The PDK used here is ASAP7 with modified .lib files: the timing, capacitance and power values were changed, while the .lef, .gds and wire RC files are unchanged. All results below are for the modified .lib, and differ from what the original PDK gives.

**config.mk**
```make
export PLATFORM = asap7
export DESIGN_NAME = freq_meter
export DESIGN_NICKNAME = d
export VERILOG_FILES = /design/src/rtl/freq_pkg.sv /design/src/rtl/sync_edge.sv /design/src/rtl/freq_meter.sv
export SDC_FILE = /design/constraint.sdc
export NUM_CORES = 1
export LEC_CHECK = 0
export BUFFER_PORTS_ARGS = -buffer_cell BUFx2_ASAP7_75t_R
export CORE_UTILIZATION = 50
export CORNER = TC
export CTS_BUF_LIST = BUFx4_ASAP7_75t_R BUFx8_ASAP7_75t_R
export CTS_CLUSTER_SIZE = 12
export DETAILED_ROUTE_END_ITERATION = 10
export PLACE_DENSITY_LB_ADDON = 0.15
export SLEW_MARGIN = 25
export SYNTH_ARGS = -nofsm -noshare
export SYNTH_HDL_FRONTEND = slang
export SYNTH_SLANG_ARGS = --single-unit
export TC_NLDM_LIB_FILES = /design/modified/asap7sc7p5t_AO_RVT_TT_nldm_211120.lib /design/modified/asap7sc7p5t_INVBUF_RVT_TT_nldm_220122.lib /design/modified/asap7sc7p5t_OA_RVT_TT_nldm_211120.lib /design/modified/asap7sc7p5t_SIMPLE_RVT_TT_nldm_211120.lib /design/modified/asap7sc7p5t_SEQ_RVT_TT_nldm_220123.lib
```
**constraint.sdc**
```tcl
# times in ps, capacitances in fF
create_clock -name clk -period 382 [get_ports clk]
set_input_delay 76.4 -clock clk [delete_from_list [all_inputs] [get_ports clk]]
set_output_delay 76.4 -clock clk [all_outputs]
set_load 10 [all_outputs]
```
**src/rtl/freq_pkg.sv**
```systemverilog
// Shared types and constants for the frequency meter and its edge detector.
package freq_pkg;

    // Default width of the period counter and the result registers
    localparam int CNT_W_DEF = 31;

    // Number of flops that re-time an asynchronous input into the clk domain
    localparam int SYNC_STAGES = 2;

    // Measurement states: waiting for a first edge, counting, and lost signal
    typedef enum logic [1:0] {
        IDLE,
        MEAS,
        TO
    } state_t;

endpackage

```
**src/rtl/sync_edge.sv**
```systemverilog
// Synchronizes an asynchronous input and produces one-cycle rise/fall pulses.
module sync_edge
    import freq_pkg::*;
(
    input  logic clk,
    input  logic rstn,
    input  logic async_i,
    output logic rise_o,
    output logic fall_o
);

    logic [SYNC_STAGES-1:0] sync_q;
    logic                   delay_q;

    // Re-time the input through the synchronizer chain, then delay it one more cycle for edge detection
    always_ff @(posedge clk or negedge rstn) begin
        if (!rstn) begin
            sync_q  <= '0;
            delay_q <= 1'b0;
        end else begin
            sync_q  <= {sync_q[SYNC_STAGES-2:0], async_i};
            delay_q <= sync_q[SYNC_STAGES-1];
        end
    end

    assign rise_o = sync_q[SYNC_STAGES-1] & ~delay_q;
    assign fall_o = ~sync_q[SYNC_STAGES-1] & delay_q;

endmodule

```
**src/rtl/freq_meter.sv**
```systemverilog
// Measures period and high time of an asynchronous square wave in clk cycles.
module freq_meter
    import freq_pkg::*;
#(
    parameter int CNT_W   = CNT_W_DEF,
    parameter int TIMEOUT = 1000000
) (
    input  logic             clk,
    input  logic             rstn,
    input  logic             clr,
    input  logic             sig_in,
    output logic [CNT_W-1:0] period,
    output logic [CNT_W-1:0] high_time,
    output logic             valid,
    output logic             locked,
    output logic             timeout
);

    localparam logic [CNT_W-1:0] TIMEOUT_C = CNT_W'(TIMEOUT);
    localparam logic [CNT_W-1:0] ONE_C     = CNT_W'(1);

    logic rise;
    logic fall;

    state_t           state_q;
    logic [CNT_W-1:0] cnt_q;
    logic [CNT_W-1:0] cnt_d;
    logic [CNT_W-1:0] hiLat_q;
    logic [CNT_W-1:0] period_q;
    logic [CNT_W-1:0] highTime_q;
    logic             valid_q;
    logic             locked_q;
    logic             timeout_q;

    sync_edge u_sync_edge (
        .clk     (clk),
        .rstn    (rstn),
        .async_i (sig_in),
        .rise_o  (rise),
        .fall_o  (fall)
    );

    assign cnt_d = cnt_q + ONE_C;

    // Measurement FSM: counts cycles between rises, latches the high time on fall, reports on rise
    always_ff @(posedge clk or negedge rstn) begin
        if (!rstn) begin
            state_q    <= IDLE;
            cnt_q      <= '0;
            hiLat_q    <= '0;
            period_q   <= '0;
            highTime_q <= '0;
            valid_q    <= 1'b0;
            locked_q   <= 1'b0;
            timeout_q  <= 1'b0;
        end else begin
            valid_q <= 1'b0;
            if (clr) begin
                state_q   <= IDLE;
                locked_q  <= 1'b0;
                timeout_q <= 1'b0;
            end else begin
                case (state_q)
                    IDLE: begin
                        if (rise) begin
                            state_q <= MEAS;
                            cnt_q   <= ONE_C;
                        end
                    end
                    MEAS: begin
                        if (rise) begin
                            period_q   <= cnt_q;
                            highTime_q <= hiLat_q;
                            valid_q    <= 1'b1;
                            locked_q   <= 1'b1;
                            cnt_q      <= ONE_C;
                        end else begin
                            cnt_q <= cnt_d;
                            if (fall) begin
                                hiLat_q <= cnt_q;
                            end
                            if (cnt_q == TIMEOUT_C) begin
                                state_q   <= TO;
                                timeout_q <= 1'b1;
                                locked_q  <= 1'b0;
                            end
                        end
                    end
                    TO: begin
                        if (rise) begin
                            state_q   <= MEAS;
                            timeout_q <= 1'b0;
                            cnt_q     <= ONE_C;
                        end
                    end
                    default: begin
                        state_q <= IDLE;
                    end
                endcase
            end
        end
    end

    assign period    = period_q;
    assign high_time = highTime_q;
    assign valid     = valid_q;
    assign locked    = locked_q;
    assign timeout   = timeout_q;

endmodule

```
**asap7_excerpts/config.mk**
```make
# Excerpt of asap7/config.mk
# The design's config.mk overrides what is set with ?=.
export DONT_USE_CELLS          = *x1p*_ASAP7* *xp*_ASAP7*
export DONT_USE_CELLS          += SDF* ICG*
export IO_PLACER_H             ?= M4
export IO_PLACER_V             ?= M5
export PLACE_DENSITY ?= 0.60
export MIN_ROUTING_LAYER       ?= M2
export MIN_CLK_ROUTING_LAYER   ?= M4
export MAX_ROUTING_LAYER       ?= M7
```
**asap7_excerpts/tech.lef**
```lef
# Excerpt of asap7/lef/asap7_tech_1x_201209.lef
LAYER M2
  TYPE ROUTING ;
  DIRECTION HORIZONTAL ;
  WIDTH 0.018 ;
  PITCH 0.045 0.036 ;
END M2
LAYER M3
  TYPE ROUTING ;
  DIRECTION VERTICAL ;
  PITCH 0.036 ;
  WIDTH 0.018 ;
END M3
LAYER M4
  TYPE ROUTING ;
  DIRECTION HORIZONTAL ;
  PITCH 0.048 ;
  WIDTH 0.024 ;
END M4
LAYER M5
  TYPE ROUTING ;
  DIRECTION VERTICAL ;
  PITCH 0.048 ;
  WIDTH 0.024 ;
END M5
LAYER M6
  TYPE ROUTING ;
  DIRECTION HORIZONTAL ;
  PITCH 0.064 ;
  WIDTH 0.032 ;
END M6
LAYER M7
  TYPE ROUTING ;
  DIRECTION VERTICAL ;
  PITCH 0.064 ;
  WIDTH 0.032 ;
  TYPE ROUTING ;
  DIRECTION VERTICAL ;
END M7
# Excerpt of asap7/lef/asap7sc7p5t_28_R_1x_220121a.lef
SITE asap7sc7p5t
  CLASS CORE ;
  SIZE 0.054 BY 0.270 ;
END asap7sc7p5t
```
**asap7_excerpts/setRC.tcl**
```tcl
# Excerpt of asap7/setRC.tcl
# kohm/um and fF/um, for estimates until the routed wires are extracted.
set_layer_rc -layer M2 -resistance 4.62311E-02 -capacitance 1.84542E-01
set_layer_rc -layer M3 -resistance 3.63251E-02 -capacitance 1.53955E-01
set_layer_rc -layer M4 -resistance 2.03083E-02 -capacitance 1.89434E-01
set_layer_rc -layer M5 -resistance 1.93005E-02 -capacitance 1.71593E-01
set_layer_rc -layer M6 -resistance 1.18619E-02 -capacitance 1.76146E-01
set_layer_rc -layer M7 -resistance 1.25311E-02 -capacitance 1.47030E-01
set_wire_rc -signal -resistance 3.23151E-02 -capacitance 1.73323E-01
set_wire_rc -clock -resistance 5.13971E-02 -capacitance 1.44549E-01
```
**asap7_excerpts/modified/cells.lib**
```liberty
/* modified .lib: these are not the original PDK's values */
/* An excerpt, not the whole library; the values are the modified ones that the flow read. Cells:
   for some kinds of gate, the type with the most instances after synthesis of the first run. It
   also covers part of the worst setup path after layout of the first run. Delay tables are given
   for some arcs of that path, cut to the rows and columns near its slews and loads. Of an arc's
   conditions, only those that set its delay on the path are kept. Further tables are examples, with
   their first few index points only. Units and nominal conditions, the same in each file, are given
   once. Everything else is left out. */
/* /design/modified/asap7sc7p5t_AO_RVT_TT_nldm_211120.lib (modified) */
library (asap7sc7p5t_AO_RVT_TT_nldm_211120) {
  delay_model : table_lookup;
  capacitive_load_unit (1,ff);
  leakage_power_unit : "1pW";
  time_unit : "1ps";
  voltage_unit : "1V";
  nom_voltage : 0.7;
  lu_table_template (delay_template_7x7_x1) {
    variable_1 : input_net_transition;
    variable_2 : total_output_net_capacitance;
  }
  cell (AOI21x1_ASAP7_75t_R) {
    area : 0.11664;
    leakage_power () {
      value : 130.768;
    }
    pin (Y) {
      direction : output;
      function : "(!A1 * !B) + (!A2 * !B)";
      timing () {
        related_pin : "A1";
        timing_sense : negative_unate;
        timing_type : combinational;
        cell_rise (delay_template_7x7_x1) {
          index_1 ("5, 10");
          index_2 ("0.36, 0.72");
          values ( \
            "7.64831, 9.07864", \
            "8.81575, 10.2325" \
          );
        }
      }
    }
    pin (A1) {
      direction : input;
      capacitance : 0.845515;
    }
    pin (A2) {
      direction : input;
      capacitance : 0.7321;
    }
    pin (B) {
      direction : input;
      capacitance : 0.862121;
    }
  }
}
/* /design/modified/asap7sc7p5t_INVBUF_RVT_TT_nldm_220122.lib (modified) */
library (asap7sc7p5t_INVBUF_RVT_TT_nldm_211120) {
  lu_table_template (delay_template_7x7_x1) {
    variable_1 : input_net_transition;
    variable_2 : total_output_net_capacitance;
  }
  cell (BUFx2_ASAP7_75t_R) {
    area : 0.0729;
    leakage_power () {
      value : 139.155;
    }
    pin (Y) {
      direction : output;
      function : "A";
      timing () {
        related_pin : "A";
        timing_sense : positive_unate;
        timing_type : combinational;
        cell_rise (delay_template_7x7_x1) {
          index_1 ("5, 10, 20");
          index_2 ("1.44, 2.88, 5.76");
          values ( \
            "22.9664, 27.4629, 35.5656", \
            "25.3772, 29.7792, 38.0304", \
            "29.7583, 34.1901, 42.257" \
          );
        }
      }
    }
    pin (A) {
      direction : input;
      capacitance : 0.496879;
    }
  }
  cell (INVx1_ASAP7_75t_R) {
    area : 0.04374;
    leakage_power () {
      value : 37.8575;
    }
    pin (Y) {
      direction : output;
      function : "!A";
      timing () {
        related_pin : "A";
        timing_sense : negative_unate;
        timing_type : combinational;
        cell_rise (delay_template_7x7_x1) {
          index_1 ("5, 10");
          index_2 ("0.72, 1.44");
          values ( \
            "8.70301, 12.4", \
            "10.9612, 14.636" \
          );
        }
      }
    }
    pin (A) {
      direction : input;
      capacitance : 0.533138;
    }
  }
}
/* /design/modified/asap7sc7p5t_OA_RVT_TT_nldm_211120.lib (modified) */
library (asap7sc7p5t_OA_RVT_TT_nldm_211120) {
  lu_table_template (delay_template_7x7_x1) {
    variable_1 : input_net_transition;
    variable_2 : total_output_net_capacitance;
  }
  power_lut_template (power_template_7x7_x1) {
    variable_1 : input_transition_time;
    variable_2 : total_output_net_capacitance;
  }
  cell (OA21x2_ASAP7_75t_R) {
    area : 0.10206;
    leakage_power () {
      value : 199.161;
    }
    pin (Y) {
      direction : output;
      function : "(A1 * B) + (A2 * B)";
      internal_power () {
        related_pin : "B";
        when : "(!A1 * A2)";
        rise_power (power_template_7x7_x1) {
          index_1 ("5, 10");
          index_2 ("1.44, 2.88, 5.76");
          values ( \
            "0.175065, 0.183525, 0.192108", \
            "0.171332, 0.179537, 0.18834" \
          );
        }
      }
    }
    pin (A1) {
      direction : input;
      capacitance : 0.460388;
    }
    pin (A2) {
      direction : input;
      capacitance : 0.48546;
    }
    pin (B) {
      direction : input;
      capacitance : 0.475303;
    }
  }
  cell (OAI21x1_ASAP7_75t_R) {
    area : 0.11664;
    pin (Y) {
      direction : output;
      function : "(!A1 * !A2) + (!B)";
      timing () {
        related_pin : "B";
        timing_sense : negative_unate;
        timing_type : combinational;
        when : "(!A1 * A2)";
        cell_rise (delay_template_7x7_x1) {
          index_1 ("20, 40");
          index_2 ("0.72, 1.44, 2.88");
          values ( \
            "8.24953, 10.0667, 13.0284", \
            "10.9738, 13.5627, 17.6419" \
          );
        }
      }
    }
    pin (A1) {
      direction : input;
      capacitance : 0.923292;
    }
    pin (A2) {
      direction : input;
      capacitance : 0.790573;
    }
    pin (B) {
      direction : input;
      capacitance : 1.03807;
    }
  }
}
/* /design/modified/asap7sc7p5t_SIMPLE_RVT_TT_nldm_211120.lib (modified) */
library (asap7sc7p5t_SIMPLE_RVT_TT_nldm_211120) {
  lu_table_template (delay_template_7x7_x1) {
    variable_1 : input_net_transition;
    variable_2 : total_output_net_capacitance;
  }
  power_lut_template (power_template_7x7_x1) {
    variable_1 : input_transition_time;
    variable_2 : total_output_net_capacitance;
  }
  cell (AND3x1_ASAP7_75t_R) {
    area : 0.08748;
    leakage_power () {
      value : 120.912;
    }
    pin (Y) {
      direction : output;
      function : "(A * B * C)";
      timing () {
        related_pin : "A";
        timing_sense : positive_unate;
        timing_type : combinational;
        cell_rise (delay_template_7x7_x1) {
          index_1 ("5, 10, 20");
          index_2 ("0.72, 1.44");
          values ( \
            "23.6555, 27.7404", \
            "25.0549, 29.191", \
            "28.1503, 32.1675" \
          );
        }
      }
    }
    pin (A) {
      direction : input;
      capacitance : 0.501292;
    }
    pin (B) {
      direction : input;
      capacitance : 0.470063;
    }
    pin (C) {
      direction : input;
      capacitance : 0.469446;
    }
  }
  cell (NAND2x1_ASAP7_75t_R) {
    area : 0.08748;
    leakage_power () {
      value : 78.4625;
    }
    pin (Y) {
      direction : output;
      function : "(!A) + (!B)";
      timing () {
        related_pin : "A";
        timing_sense : negative_unate;
        timing_type : combinational;
        cell_rise (delay_template_7x7_x1) {
          index_1 ("5, 10");
          index_2 ("0.72, 1.44");
          values ( \
            "14.5279, 18.6778", \
            "16.9295, 21.2156" \
          );
        }
      }
      internal_power () {
        related_pin : "B";
        rise_power (power_template_7x7_x1) {
          index_1 ("5, 10");
          index_2 ("0.72, 1.44, 2.88");
          values ( \
            "0.16675, 0.173383, 0.178755", \
            "0.16019, 0.165387, 0.171398" \
          );
        }
      }
    }
    pin (A) {
      direction : input;
      capacitance : 1.14861;
    }
    pin (B) {
      direction : input;
      capacitance : 1.14878;
    }
  }
  cell (NOR2x1_ASAP7_75t_R) {
    area : 0.08748;
    leakage_power () {
      value : 87.8072;
    }
    pin (Y) {
      direction : output;
      function : "(!A * !B)";
      timing () {
        related_pin : "A";
        timing_sense : negative_unate;
        timing_type : combinational;
        cell_rise (delay_template_7x7_x1) {
          index_1 ("5, 10");
          index_2 ("0.72, 1.44");
          values ( \
            "9.68598, 12.614", \
            "11.2552, 14.2064" \
          );
        }
      }
    }
    pin (A) {
      direction : input;
      capacitance : 0.86117;
    }
    pin (B) {
      direction : input;
      capacitance : 0.874775;
    }
  }
  cell (OR3x1_ASAP7_75t_R) {
    area : 0.08748;
    leakage_power () {
      value : 135.338;
    }
    pin (Y) {
      direction : output;
      function : "(A) + (B) + (C)";
    }
    pin (A) {
      direction : input;
      capacitance : 0.615169;
    }
    pin (B) {
      direction : input;
      capacitance : 0.575184;
    }
    pin (C) {
      direction : input;
      capacitance : 0.575482;
    }
  }
  cell (OR4x1_ASAP7_75t_R) {
    area : 0.10206;
    pin (Y) {
      direction : output;
      function : "(A) + (B) + (C) + (D)";
      timing () {
        related_pin : "D";
        timing_sense : positive_unate;
        timing_type : combinational;
        cell_fall (delay_template_7x7_x1) {
          index_1 ("10, 20, 40");
          index_2 ("0.72, 1.44, 2.88, 5.76");
          values ( \
            "45.5984, 50.5088, 58.4922, 71.8655", \
            "47.8543, 52.79, 60.7726, 74.1374", \
            "51.9831, 56.9044, 64.8466, 78.2073" \
          );
        }
      }
    }
    pin (A) {
      direction : input;
      capacitance : 0.620022;
    }
    pin (B) {
      direction : input;
      capacitance : 0.573929;
    }
    pin (C) {
      direction : input;
      capacitance : 0.569688;
    }
    pin (D) {
      direction : input;
      capacitance : 0.589921;
    }
  }
  cell (OR4x2_ASAP7_75t_R) {
    area : 0.11664;
    pin (Y) {
      direction : output;
      function : "(A) + (B) + (C) + (D)";
      timing () {
        related_pin : "C";
        timing_sense : positive_unate;
        timing_type : combinational;
        cell_fall (delay_template_7x7_x1) {
          index_1 ("10, 20, 40");
          index_2 ("2.88, 5.76");
          values ( \
            "61.1782, 70.1271", \
            "63.5827, 72.5624", \
            "68.2428, 77.201" \
          );
        }
      }
    }
    pin (A) {
      direction : input;
      capacitance : 0.618022;
    }
    pin (B) {
      direction : input;
      capacitance : 0.57364;
    }
    pin (C) {
      direction : input;
      capacitance : 0.570257;
    }
    pin (D) {
      direction : input;
      capacitance : 0.588368;
    }
  }
  cell (OR5x1_ASAP7_75t_R) {
    area : 0.11664;
    pin (Y) {
      direction : output;
      function : "(A) + (B) + (C) + (D) + (E)";
      timing () {
        related_pin : "A";
        timing_sense : positive_unate;
        timing_type : combinational;
        cell_fall (delay_template_7x7_x1) {
          index_1 ("10, 20, 40, 80");
          index_2 ("0.72, 1.44, 2.88");
          values ( \
            "45.4902, 50.9796, 59.7759", \
            "47.9961, 53.4934, 62.2777", \
            "54.528, 59.8196, 68.5749", \
            "65.434, 71.0514, 79.9924" \
          );
        }
      }
    }
    pin (A) {
      direction : input;
      capacitance : 0.537327;
    }
    pin (B) {
      direction : input;
      capacitance : 0.488454;
    }
    pin (C) {
      direction : input;
      capacitance : 0.486726;
    }
    pin (D) {
      direction : input;
      capacitance : 0.487381;
    }
    pin (E) {
      direction : input;
      capacitance : 0.526182;
    }
  }
  cell (TIEHIx1_ASAP7_75t_R) {
    area : 0.04374;
    leakage_power () {
      value : 0.754076;
    }
    pin (H) {
      direction : output;
      function : "1";
    }
  }
  cell (XNOR2x2_ASAP7_75t_R) {
    area : 0.16038;
    leakage_power () {
      value : 227.076;
    }
    pin (Y) {
      direction : output;
      function : "(A * B) + (!A * !B)";
      timing () {
        related_pin : "A";
        timing_sense : positive_unate;
        timing_type : combinational;
        when : "B";
        cell_rise (delay_template_7x7_x1) {
          index_1 ("5, 10, 20");
          index_2 ("1.44, 2.88, 5.76");
          values ( \
            "19.4394, 22.72, 28.354", \
            "20.4643, 23.7446, 29.3796", \
            "22.46, 25.7294, 31.3435" \
          );
        }
      }
    }
    pin (A) {
      direction : input;
      capacitance : 0.943475;
    }
    pin (B) {
      direction : input;
      capacitance : 0.912138;
    }
  }
}
/* /design/modified/asap7sc7p5t_SEQ_RVT_TT_nldm_220123.lib (modified) */
library (asap7sc7p5t_SEQ_RVT_TT_nldm_220123) {
  lu_table_template (delay_template_7x7) {
    variable_1 : input_net_transition;
    variable_2 : total_output_net_capacitance;
  }
  power_lut_template (passive_power_template_7x1) {
    variable_1 : input_transition_time;
  }
  cell (DFFASRHQNx1_ASAP7_75t_R) {
    area : 0.37908;
    leakage_power () {
      value : 265.471;
    }
    pin (QN) {
      direction : output;
      function : "IQN";
      timing () {
        related_pin : "CLK";
        timing_sense : non_unate;
        timing_type : rising_edge;
        cell_fall (delay_template_7x7) {
          index_1 ("10, 20");
          index_2 ("1.44, 2.88");
          values ( \
            "79.0124, 91.0079", \
            "83.4463, 95.4442" \
          );
        }
      }
    }
    pin (CLK) {
      direction : input;
      capacitance : 0.370319;
      internal_power () {
        when : "(!D * !RESETN * !SETN * !QN)";
        rise_power (passive_power_template_7x1) {
          index_1 ("5, 10, 20");
          values ( \
            "0.210941, 0.208645, 0.20479" \
          );
        }
      }
    }
    pin (D) {
      direction : input;
      capacitance : 0.449343;
    }
    pin (RESETN) {
      direction : input;
      capacitance : 0.591832;
    }
    pin (SETN) {
      direction : input;
      capacitance : 0.86356;
    }
    ff (IQN,IQNN) {
      clear : "!SETN";
      clocked_on : "CLK";
      next_state : "!D";
      preset : "!RESETN";
    }
  }
}
```
# results with the modified .lib
Yosys cells after proc, flatten, opt, wreduce, memory -nomap -nowiden
Cells that the tools add are included.
{"block": "op_classes", "addsub": 1, "reduce_logical": 12, "eq_ne": 8, "muxes": 20, "n_bitwise": 6}
{"cell": "31-bit two-way mux", "n": 2}
{"cell": "31-bit one-hot mux with 2 select lines", "n": 1}
{"cell": "31-bit by 1-bit adder with 31-bit output, second input constant", "n": 1}
{"cell": "31-bit by 20-bit == test with 1-bit output, second input constant", "n": 1}
{"cell": "1-bit two-way mux", "n": 11}
{"cell": "3-bit inequality test, second input constant", "n": 3}
{"cell": "3-bit AND reduction", "n": 3}
{"cell": "2-bit two-way mux", "n": 4}
{"cell": "4-bit AND reduction", "n": 2}
{"cell": "3-bit nonzero test", "n": 2}
{"cell": "1-bit NOT", "n": 4}
{"cell": "2-bit one-hot mux with 2 select lines", "n": 1}
{"cell": "2-bit nonzero test", "n": 2}
{"cell": "3-bit by 1-bit inequality test with 1-bit output, second input constant", "n": 1}
{"cell": "1-bit bitwise AND", "n": 2}
{"cell": "2-bit by 1-bit == test with 1-bit output, second input constant", "n": 1}
{"cell": "2-bit == test, second input constant", "n": 1}
{"cell": "2-bit logical NOT", "n": 1}
{"cell": "2-bit by 1-bit inequality test with 1-bit output, second input constant", "n": 1}
{"cell": "1-bit one-hot mux with 2 select lines", "n": 1}
{"cell": "2-bit AND reduction", "n": 1}
{"cell": "2-bit OR reduction", "n": 1}
{"block": "word_totals", "ff_bits": 132, "input_bits": 4, "output_inout_bits": 65, "word_cells": 57}

Logic depth before layout (Yosys ltp)
Gate-level depths: netlist of the first run.
{"block": "logic_depth", "ltp_word": 5, "depth_mapped": 8, "ltp_nobuf": 5}

By module
A second synthesis of the first run with hierarchy kept.
{"block": "hier_totals", "hier_cells": 634, "hier_area_um2": 93.881}
{"mod": "freq_meter", "cells_each": 626, "n_inst": 1, "seq_area_each_um2": 48.901, "area_per_inst_um2": 92.335}
{"mod": "sync_edge", "cells_each": 8, "n_inst": 1, "seq_area_each_um2": 1.137, "area_per_inst_um2": 1.545}

Worst setup path after synthesis of the first run
Ideal clock, no wire load.
{"block": "synth_timing", "path_kind": "reg2reg", "from": "register cnt_q[13]", "to": "register cnt_q[30]", "required_time_ps": 354.0, "setup_time_ps": 28.0, "path_stages_with_launch": 7, "arrival_time_ps": 374.9, "path_buffers": 1, "path_slack_ps": -20.8, "cell_sequence": "DFFASRHQNx1 -> BUFx6f -> OR4x2 -> OR4x1 -> OR5x1 -> OR5x1 -> OAI21x1"}
{"block": "synth_between", "elab_chain_len": 3}
{"element": "start: declaration", "line": "freq_meter.sv:26", "text": "logic [CNT_W-1:0] cnt_q;"}
{"element": "start signal: assignment", "line": "freq_meter.sv:78", "text": "cnt_q <= cnt_d;"}
{"element": "31-bit by 1-bit adder with 31-bit output", "line": "freq_meter.sv:43", "text": "assign cnt_d = cnt_q + ONE_C;"}
{"element": "31-bit two-way mux", "line": "freq_meter.sv:71", "text": "if (rise) begin"}
{"element": "31-bit one-hot mux with 2 select lines", "line": "freq_meter.sv:63", "text": "case (state_q)"}
No other way between the ends.
A chain may end at the register's enable or synchronous reset.

Worst setup path in the final report of the first run
{"block": "layout_timing", "from": "register cnt_q[12]", "to": "register cnt_q[30]"}
Same word-level chain as after synthesis.

The excerpt's cells in the synthesized netlist of the first run
{"cell_type": "DFFASRHQNx1", "n": 132, "total_area_um2": 50.039}
{"cell_type": "INVx1", "n": 96, "total_area_um2": 4.199}
{"cell_type": "OA21x2", "n": 92, "total_area_um2": 9.390}
{"cell_type": "NAND2x1", "n": 66, "total_area_um2": 5.774}
{"cell_type": "BUFx2", "n": 41, "total_area_um2": 2.989}
{"cell_type": "OR3x1", "n": 36, "total_area_um2": 3.149}
{"cell_type": "AND3x1", "n": 21, "total_area_um2": 1.837}
{"cell_type": "AOI21x1", "n": 18, "total_area_um2": 2.100}
{"cell_type": "OAI21x1", "n": 15, "total_area_um2": 1.750}
{"cell_type": "OR4x1", "n": 15, "total_area_um2": 1.531}
{"cell_type": "OR5x1", "n": 10, "total_area_um2": 1.166}
{"cell_type": "NOR2x1", "n": 8, "total_area_um2": 0.700}
{"cell_type": "XNOR2x2", "n": 3, "total_area_um2": 0.481}
{"cell_type": "OR4x2", "n": 2, "total_area_um2": 0.233}
{"cell_type": "TIEHIx1", "n": 1, "total_area_um2": 0.044}
{"cell_type": "other types (14)", "n": 81, "total_area_um2": 8.996}
{"cell_type": "total", "n": 637, "total_area_um2": 94.376}

Worst setup path after layout of the first run, arc by arc
Loads are pin plus wire capacitance. Wire resistance can move a delay away from a plain table lookup.
{"block": "layout_path_start", "path_kind": "reg2reg", "launch_clk_at_ps": 103.9}
{"cell_type": "DFFASRHQNx1", "arc": "CLK->QN", "edge_in_out": "rise->fall", "input_wire_delay_ps": 0.0, "input_transition_ps": 19.6, "fanout": 2, "load_cap_fF": 1.46, "cell_delay_ps": 83.4, "t_out_ps": 187.3}
{"cell_type": "OR4x2", "arc": "C->Y", "edge_in_out": "fall->fall", "input_wire_delay_ps": 0.1, "input_transition_ps": 36.6, "fanout": 6, "load_cap_fF": 4.99, "cell_delay_ps": 73.6, "t_out_ps": 261.0}
{"cell_type": "OR4x1", "arc": "D->Y", "edge_in_out": "fall->fall", "input_wire_delay_ps": 0.8, "input_transition_ps": 38.2, "fanout": 3, "load_cap_fF": 2.51, "cell_delay_ps": 62.3, "t_out_ps": 324.1}
{"cell_type": "OR5x1", "arc": "A->Y", "edge_in_out": "fall->fall", "input_wire_delay_ps": 0.2, "input_transition_ps": 32.7, "fanout": 3, "load_cap_fF": 2.72, "cell_delay_ps": 65.2, "t_out_ps": 389.5}
{"cell_type": "OR5x1", "arc": "A->Y", "edge_in_out": "fall->fall", "input_wire_delay_ps": 0.2, "input_transition_ps": 37.8, "fanout": 1, "load_cap_fF": 1.16, "cell_delay_ps": 57.0, "t_out_ps": 446.7}
{"cell_type": "OAI21x1", "arc": "B->Y", "edge_in_out": "fall->rise", "input_wire_delay_ps": 0.1, "input_transition_ps": 25.2, "fanout": 1, "load_cap_fF": 0.52, "cell_delay_ps": 8.4, "t_out_ps": 455.2}
{"block": "layout_capture", "arrival_time_ps": 455.2, "required_time_ps": 461.1, "path_slack_ps": 5.9}

# results with the modified .lib
==> results of run 1 <==
cell type report:
class	instances	area, µm²	area share, %
Clock buffer	23	3.587	3.175
Clock inverter	6	0.3937	0.3485
Inverter	96	4.199	3.717
Multi-Input combinational cell	363	36.61	32.41
Sequential cell	132	50.04	44.30
Tap cell	100	2.916	2.581
Tie cell	132	5.774	5.111
Timing Repair Buffer	115	9.448	8.363
registers in the layout, summed over array words and instances (netlist names):
| register | cells |
|---|---|
| valid | 1 |
| u_sync_edge.sync_q | 2 |
| timeout | 1 |
| cnt_q | 31 |
| hiLat_q | 31 |
| u_sync_edge.delay_q | 1 |
| period | 31 |
| high_time | 31 |
| state_q | 2 |
| locked | 1 |
logic make-up (layout without fill, tap and decap cells):
logic type	after synthesis	after routing	synth area share (%)
xor gates and xnor gates	4	4	0.6797
and+or+nand+nor	213	213	21.15
other	1	132	0.04635
buffers and inverters	141	240	8.142
DFF	132	132	53.02
AOI/OAI and AO/OA	146	146	16.96
report_power, final:
group,total (mW),internal [mW],switching [mW]
clock,0.298,0.172,0.126
sequential,0.437,0.387,0.0505
combinational,0.548,0.176,0.372
total,1.28,0.735,0.548
Yosys cell counts, drive strengths merged:
cell type / n / area share, %
OA21: 92 / 9.9
OA31: 4 / 0.93
NOR2: 8 / 0.74
DFFASRHQN: 132 / 53
XOR2: 1 / 0.17
AO31: 1 / 0.25
OAI21: 15 / 1.9
INV: 96 / 4.4
AO21: 9 / 0.83
OR5: 10 / 1.2
OA211: 6 / 0.74
AND2: 20 / 1.9
AND4: 12 / 1.3
NOR3: 6 / 1.0
BUF: 45 / 3.7
TIEHI: 1 / 0.046
NAND2: 66 / 6.1
AND5: 4 / 0.49
AOI21: 18 / 2.2
AND3: 21 / 1.9
OR4: 17 / 1.9
XNOR2: 3 / 0.51
OR3: 36 / 3.3
OR2: 13 / 1.2
AOI211: 1 / 0.19
metrics by stage:
stage,power [mW],utilization (%),area [µm²],setup TNS (ps),setup slack [ps]
final,1.283,61.25,113.0,0,5.920
after global routing,1.326,61.25,113.0,0,0.1354
after CTS,1.293,61.25,113.0,0,6.298
after detailed placement,0.9954,58.93,108.7,0,7.434
after global placement,0.9905,58.93,108.7,0,11.73
after floorplan,0.8868,-,100.1,-6.588,-6.588
worst paths after layout:
path	start	end	slack (ps)	cells past startpoint
setup / recovery	cnt_q[12]$_DFFE_PN0P_	cnt_q[30]$_DFFE_PN0P_	6	5
hold / removal	clr	locked$_DFFE_PN0P_	12	3
setup reg to reg	cnt_q[12]$_DFFE_PN0P_	cnt_q[30]$_DFFE_PN0P_	6	5
hold reg to reg	u_sync_edge.sync_q[0]$_DFF_PN0_	u_sync_edge.sync_q[1]$_DFF_PN0_	65	1
max in group asynchronous	rstn	period[1]$_DFFE_PN0P_	241	3
min in group asynchronous	rstn	high_time[19]$_DFFE_PN0P_	16	2
worst register-to-register path, delay by kind of cell, from the launching register on:
| kind | cells | stage delay (ps) |
|---|---|---|
| compound gates | 1 | 9 |
| flops | 1 | 83 |
| simple gates | 4 | 259 |
routing by layer:
layer,global-route usage (%),vias up,part of all wire (%)
M6,0,0,0
M2,21.20,3643,38
M1,-,2406,-
M4,2.395,60,8.4
M7,0,-,0
M5,2.556,0,2.6
M3,18.73,359,51
what timing repair did:
| item | CTS | global route |
|---|---|---|
| endpoints found under the setup margin | 0 | 1 |
| hold endpoints to repair | 50 | 0 |
| hold buffers | 4 | 0 |
==> results.md, run 1 <==
* Status: complete, no violations
* First-pass GRT wire length at 2.914 mm
* Most frequent cells in the layout: 132 x DFFASRHQNx1, 132 x TIEHIx1, 96 x INVx1, 92 x OA21x2, 71 x BUFx2
* Dpl cells at 934
* Synth unique cells at 29
* Worst Hold Class: in -> reg
* Grt ovf at 0
* Post-route ant nets at 0
* Core area at 184.4 µm²
* Io pins at 69
* CP Class: reg -> reg
* Final setup fails at 0
* # DRC at 0
* Pre-antenna DRT Iters at 4
* Number of global-route vias before repair at 5,822
* Total vias in the final route at 6,468
* Synth Register Bits at 132
* CP cell instances: OR4x2 -> OR4x1 -> OR5x1 -> OR5x1 -> OAI21x1
* Initial Utilization at 51.17%
* TritonCTS clock tree: built
* Share of layout cells above drive strength 1 at 32.99%
* Total GRT Usage at 9.153%
* Critical path's largest stage delay at 83 ps
* FMAX at 2659 MHz
* Period utilization at 98.45%
* DRT iter0 DRCs at 138
* Critical Path RT at 461 ps
* Die width at 15.74 µm
* Routed wl M4 at 154 µm
* H-tree levels at 4
* Final setup skew at 6.010 ps
* Drt wl/cell at 1.895 µm
* Seq/Total Area, Yosys at 53.02%
* Clock buffer depth at 2
* Final WL at 1.832 mm
* M3 WL at 937 µm
* Crit. End Element: register
* Port Buffer Count at 68
* Detail Placement HPWL at 1.322 mm
* Leak at 82.67 nW
* Worst hold slack at 12.06 ps
* Most common cell on crit path: OR5x1
* Num Clock Sinks at 132
* CP max stage cell: DFFASRHQNx1
* Placer congestion estimate at 0.5821
* Final hold vios at 0
* CP startpoint kind: register
* Post-layout min period at 376.1 ps
* Post-CTS Setup Bufs at 0
* Final Slew Violations at 0
* Die Y at 15.74 µm
* Worst vdd ir at 2.980 mV
* Slew margin rel. at 53.35%
* Mapped Cells at 637
* Largest net degree at the start of global routing at 52
* Power Density at 11,360 nW/µm²
* Ant diodes at 0
* Clock root cell: BUFx4
* Final nets at 861
* Worst-Margin Slew at 149.3 ps
* Max-Cap Viols at 0
* Via density per instance at 6.689
* Clk slew on worst S/H paths at 20 ps
* Clock Latency Late Sink at 105 ps
* CP top delay family: simple AND/OR/NAND/NOR gates
* Buf+Inv Stages, Crit Path at 0
* # rows at 50
* M2 WL at 693 µm
* Cts bufs inserted at 17
* Yosys Warn Count at 1
* Critical path arrival at 455 ps
* RSZ-0062 raised after global routing: false
* # fillers at 1,001
* Syn Std Cell Area at 94.38 µm²
* Fin cells at 967
* Syn Area/Cell at 0.1482 µm²
* Area growth syn-to-layout at 19.70%
* Cts repair resizes at 0
* Maximum fanout along the worst path at 6
* Die area at 247.7 µm²
Note: power is estimated with default switching activity, not from simulation.
==> inputs of run 2 (changes only) <==
- CORE_ASPECT_RATIO: unset -> 1.5
- RECOVER_POWER: unset -> 100
# results with the modified .lib
==> results.md, run 2 (synthesized netlist as in run 1, its figures left out) <==
* Share of layout cells above drive strength 1 at 33.37%
* # DRC at 0
* Final setup fails at 0
* Final nets at 863
* Num Clock Sinks at 132
* Slew margin rel. at 0.7625%
* Die Y at 18.83 µm
* FMAX at 2685 MHz
* Post-route ant nets at 0
* Crit. End Element: register
* Clock buffer depth at 2
* RSZ-0062 raised after global routing: false
* Die width at 13.22 µm
* DRT iter0 DRCs at 114
* H-tree levels at 4
* Post-CTS Setup Bufs at 0
* Setup_tns at 0 ps
* Final setup skew at 6.109 ps
* Dpl cells at 960
* CP max stage cell: DFFASRHQNx1
* Io pins at 69
* CP Class: reg -> reg
* Port Buffer Count at 68
* Critical Path RT at 462 ps
* Status: complete, no violations
* P_int at 0.7443 mW
* Area growth syn-to-layout at 20.52%
* Grt ovf at 0
* # fillers at 1,051
* Number of global-route vias before repair at 6,055
* Clock Power Share at 24.2%
* Period utilization at 97.50%
* Clk slew on worst S/H paths at 21 ps
* Pre-antenna DRT Iters at 2
* Setup ws final at 9.537 ps
* Worst vdd ir at 7.755 mV
* Total vias in the final route at 6,360
* Power Density at 11,430 nW/µm²
* Ant diodes at 0
* Placer congestion estimate at 0.5800
* Final hold vios at 0
* Detail Placement HPWL at 1.374 mm
* Critical path's largest stage delay at 84 ps
* NetSw at 0.5561 mW
* CP startpoint kind: register
* Max-Cap Viols at 0
* Most frequent cells in the layout: 132 x DFFASRHQNx1, 132 x TIEHIx1, 96 x INVx1, 92 x OA21x2, 87 x BUFx2
* # rows at 62
* Clock root cell: BUFx4
* Dpl ws at 15.64 ps
* Worst Hold Class: in -> reg
* Fin cells at 996
* TritonCTS clock tree: built
* Total GRT Usage at 9.313%
* Final Slew Violations at 0
* Critical path arrival at 453 ps
* CP top delay family: simple AND/OR/NAND/NOR gates
* Largest net degree at the start of global routing at 64
* Cts bufs inserted at 17
* Via density per instance at 6.386
* Worst-Margin Slew at 317.6 ps
* Maximum fanout along the worst path at 3
* Buf+Inv Stages, Crit Path at 0
* Final WL at 1.827 mm
* CP cell instances: OR4x2 -> OR4x1 -> OR5x1 -> OR5x1 -> OAI21x1
* First-pass GRT wire length at 3.023 mm
* Drt wl/cell at 1.834 µm
* Worst hold slack at 11.26 ps
* Core area at 187.1 µm²
* Clock Latency Late Sink at 106 ps
* Logic pwr share at 42.1%
* Initial Utilization at 50.44%
* Leak at 81.94 nW
* Most common cell on crit path: OR5x1
* Reg power frac at 33.7%
* Die area at 248.8 µm²
* Sw frac at 42.76%
* Post-layout min period at 372.5 ps
## run 2: cell types whose count changed in the layout (fill, tap and decap cells not counted), moves of 2 or more
cell,before,now
BUFx2,71,87
BUFx4,7,4
BUFx8,17,19
BUFx6f,7,3
BUFx3,36,27
INVx3,1,3
## run 2: metrics by stage
stage | instance area, µm² | total power, mW | utilization [%]
final | 113.7 | 1.300 | 60.78
after floorplan | 100.1 | 0.8868 | -
after global placement | 109.5 | 0.9918 | 58.52
after CTS | 114.2 | 1.312 | 61.01
after global routing | 113.7 | 1.343 | 60.78
after detailed placement | 109.5 | 0.9976 | 58.52
## run 2: path summary, 6_finish.rpt
| kind | startpoint | endpoint | slack [ps] | depth (start not counted) |
|---|---|---|---|---|
| worst max-delay path | cnt_q[11]$_DFFE_PN0P_ | cnt_q[30]$_DFFE_PN0P_ | 10 | 5 |
| min in group asynchronous | rstn | hiLat_q[16]$_DFFE_PN0P_ | 40 | 2 |
| worst min-delay path | clr | locked$_DFFE_PN0P_ | 11 | 3 |
| max in group asynchronous | rstn | hiLat_q[24]$_DFFE_PN0P_ | 126 | 3 |
| worst max register to register | cnt_q[11]$_DFFE_PN0P_ | cnt_q[30]$_DFFE_PN0P_ | 10 | 5 |
| worst min register to register | u_sync_edge.sync_q[0]$_DFF_PN0_ | u_sync_edge.sync_q[1]$_DFF_PN0_ | 60 | 1 |
## run 2: metal layers
| metal | GRT usage [%] | up-vias | wire length (µm) |
|---|---|---|---|
| M1 | - | 2413 | - |
| M2 | 20.31 | 3539 | 641 |
| M3 | 19.98 | 349 | 996 |
| M4 | 2.295 | 59 | 137 |
| M5 | 2.954 | 0 | 52 |
| M6 | 0 | 0 | 0 |
| M7 | 0 | - | 0 |
## run 2: power groups by stage
| stage | clock network [mW] | logic (mW) | registers, mW |
|---|---|---|---|
| final | 0.315 | 0.548 | 0.438 |
| after global routing | 0.331 | 0.568 | 0.444 |
| after CTS | 0.320 | 0.553 | 0.439 |
| after detailed placement | 0 | 0.551 | 0.447 |
| after global placement | 0 | 0.547 | 0.445 |
| after floorplan | 0 | 0.445 | 0.442 |
## run 2: final cells by class
type	instances	area, µm²	share of cell area (%)
flip-flops and latches	132	50.04	43.99
multi-input cells	363	36.61	32.19
repair buffers	117	9.142	8.037
tie cells	132	5.774	5.076
inverters	96	4.199	3.692
clock buffers	23	3.732	3.282
well taps	124	3.616	3.179
clock inverters	9	0.6269	0.5512
## run 2: timing repair
item	CTS	global route
hold buffers	4	0
endpoints found under the hold margin	27	0
gates resized for setup	0	0
## run 2: worst reg2reg max path, delay by kind of cell, from the launching register on
kind	cells	stage delay [ps]
AND/OR/NAND/NOR	4	254
AO/OA/AOI/OAI	1	8
flip-flops	1	84
==> inputs of run 3 (changes only) <==
- MAX_ROUTING_LAYER: unset -> M5
# results with the modified .lib
==> results.md, run 3 (synthesized netlist as in run 1, its figures left out) <==
* Status: complete, no violations
* DRT iter0 DRCs at 133
* Clock Latency Late Sink at 106 ps
* Clock buffer depth at 2
* Critical path arrival at 449 ps
* Post-CTS Hold Buffers at 4
* Total GRT Usage at 12.25%
* Clk slew on worst S/H paths at 20 ps
* Placed Area at 109.5 µm²
* Io pins at 69
* Num Clock Sinks at 132
* Final hold vios at 0
* CP Class: reg -> reg
* Die area at 248.8 µm²
* Fin cells at 993
* Crit. End Element: register
* Maximum fanout along the worst path at 3
* Placer congestion estimate at 0.6375
* Critical Path RT at 464 ps
* Worst vdd ir at 6.570 mV
* RR Startpoint: cnt_q[12]$_DFFE_PN0P_
* Pre-antenna DRT Iters at 4
* Design area at 113.6 µm²
* Dpl cells at 959
* Via density per instance at 6.412
* Final WL at 1.854 mm
* Max Used Layer: M5
* M3 WL at 1.007 mm
* Tot Pwr at 1.294 mW
* Post-route ant nets at 0
* RSZ-0062 raised after global routing: false
* Most frequent cells in the layout: 132 x DFFASRHQNx1, 132 x TIEHIx1, 96 x INVx1, 92 x OA21x2, 82 x BUFx2
* Detail Placement HPWL at 1.375 mm
* Largest net degree at the start of global routing at 58
* Area growth syn-to-layout at 20.33%
* Origin of the worst setup path: cnt_q[12]$_DFFE_PN0P_
* Worst Hold Class: in -> reg
* H-tree levels at 4
* Ant diodes at 0
* Max-Cap Viols at 0
* Total vias in the final route at 6,367
* Die width at 13.22 µm
* Drt wl/cell at 1.867 µm
* Clock root cell: BUFx4
* # DRC at 0
* Grt ovf at 0
* Core area at 187.1 µm²
* Final Slew Violations at 0
* Post-layout min period at 367.6 ps
* Final setup fails at 0
* Die Y at 18.83 µm
* CP startpoint kind: register
* Slew margin rel. at 14.15%
* Leak at 81.98 nW
* Initial Utilization at 50.44%
* Share of layout cells above drive strength 1 at 33.14%
* Number of global-route vias before repair at 6,051
* Port Buffer Count at 68
* M2 WL at 660 µm
* Routed wl M4 at 121 µm
* # rows at 62
* Power Density at 11,390 nW/µm²
* Final setup skew at 5.661 ps
* Cts bufs inserted at 17
* Hold depth at 3
* Cts repair resizes at 0
* Final nets at 862
* Hold Startpoint: clr
* TritonCTS clock tree: built
* First-pass GRT wire length at 3.026 mm
* Post-CTS Setup Bufs at 0
* FMAX at 2721 MHz
* R2R depth at 5
* Period utilization at 96.22%
* Worst-Margin Slew at 274.7 ps
## run 3: cell count changes in the layout (fill, tap and decap cells not counted), sizes merged
cell,delta
INV,-4
BUF,+1
## run 3: layout make-up
class	count	area, µm²
fill	1002	73.56
sequential	132	50.04
multi-input combinational	363	36.61
timing repair buffer	116	9.127
tie	132	5.774
inverter	96	4.199
clock buffer	25	3.864
tap	124	3.616
clock inverter	5	0.3353
## run 3: worst max-delay path, cell delays in order, from the launching register on
cell,delay [ps]
DFFASRHQNx1,83
OR4x2,66
OR4x1,60
OR5x1,69
OR5x1,57
OAI21x1,8
## run 3: per-layer routing
layer | up-vias | GRT usage (%)
M7 | - | -
M6 | 0 | -
M5 | 0 | 3.292
M4 | 68 | 2.437
M3 | 321 | 20.20
M2 | 3569 | 19.95
M1 | 2409 | -
## run 3: power by group
group / internal, mW / switching [mW] / total, mW
Clock: 0.184 / 0.124 / 0.308
Combinational: 0.175 / 0.372 / 0.547
Sequential: 0.387 / 0.0513 / 0.438
Total: 0.746 / 0.547 / 1.29
## run 3: worst paths after layout
check                                                        to  slack [ps]
worst max-delay path                      cnt_q[30]$_DFFE_PN0P_          14
worst min-delay path                         locked$_DFFE_PN0P_          11
worst max register to register            cnt_q[30]$_DFFE_PN0P_          14
worst min register to register  u_sync_edge.sync_q[1]$_DFF_PN0_          58
max in group asynchronous               hiLat_q[27]$_DFFE_PN0P_         152
min in group asynchronous             high_time[19]$_DFFE_PN0P_          30
## run 3: per-stage QoR
| stage | setup TNS [ps] | utilization, % | hold WS, ps | worst slack, ps |
|---|---|---|---|---|
| after global placement | 0 | 58.51 | 63.73 | 22.45 |
| after CTS | 0 | 60.91 | 6.369 | 16.15 |
| after detailed placement | 0 | 58.51 | 63.51 | 16.81 |
| after global routing | 0 | 60.69 | 2.021 | 7.616 |
| after floorplan | -6.588 | - | 48.47 | -6.588 |
| final | 0 | 60.69 | 10.88 | 14.43 |
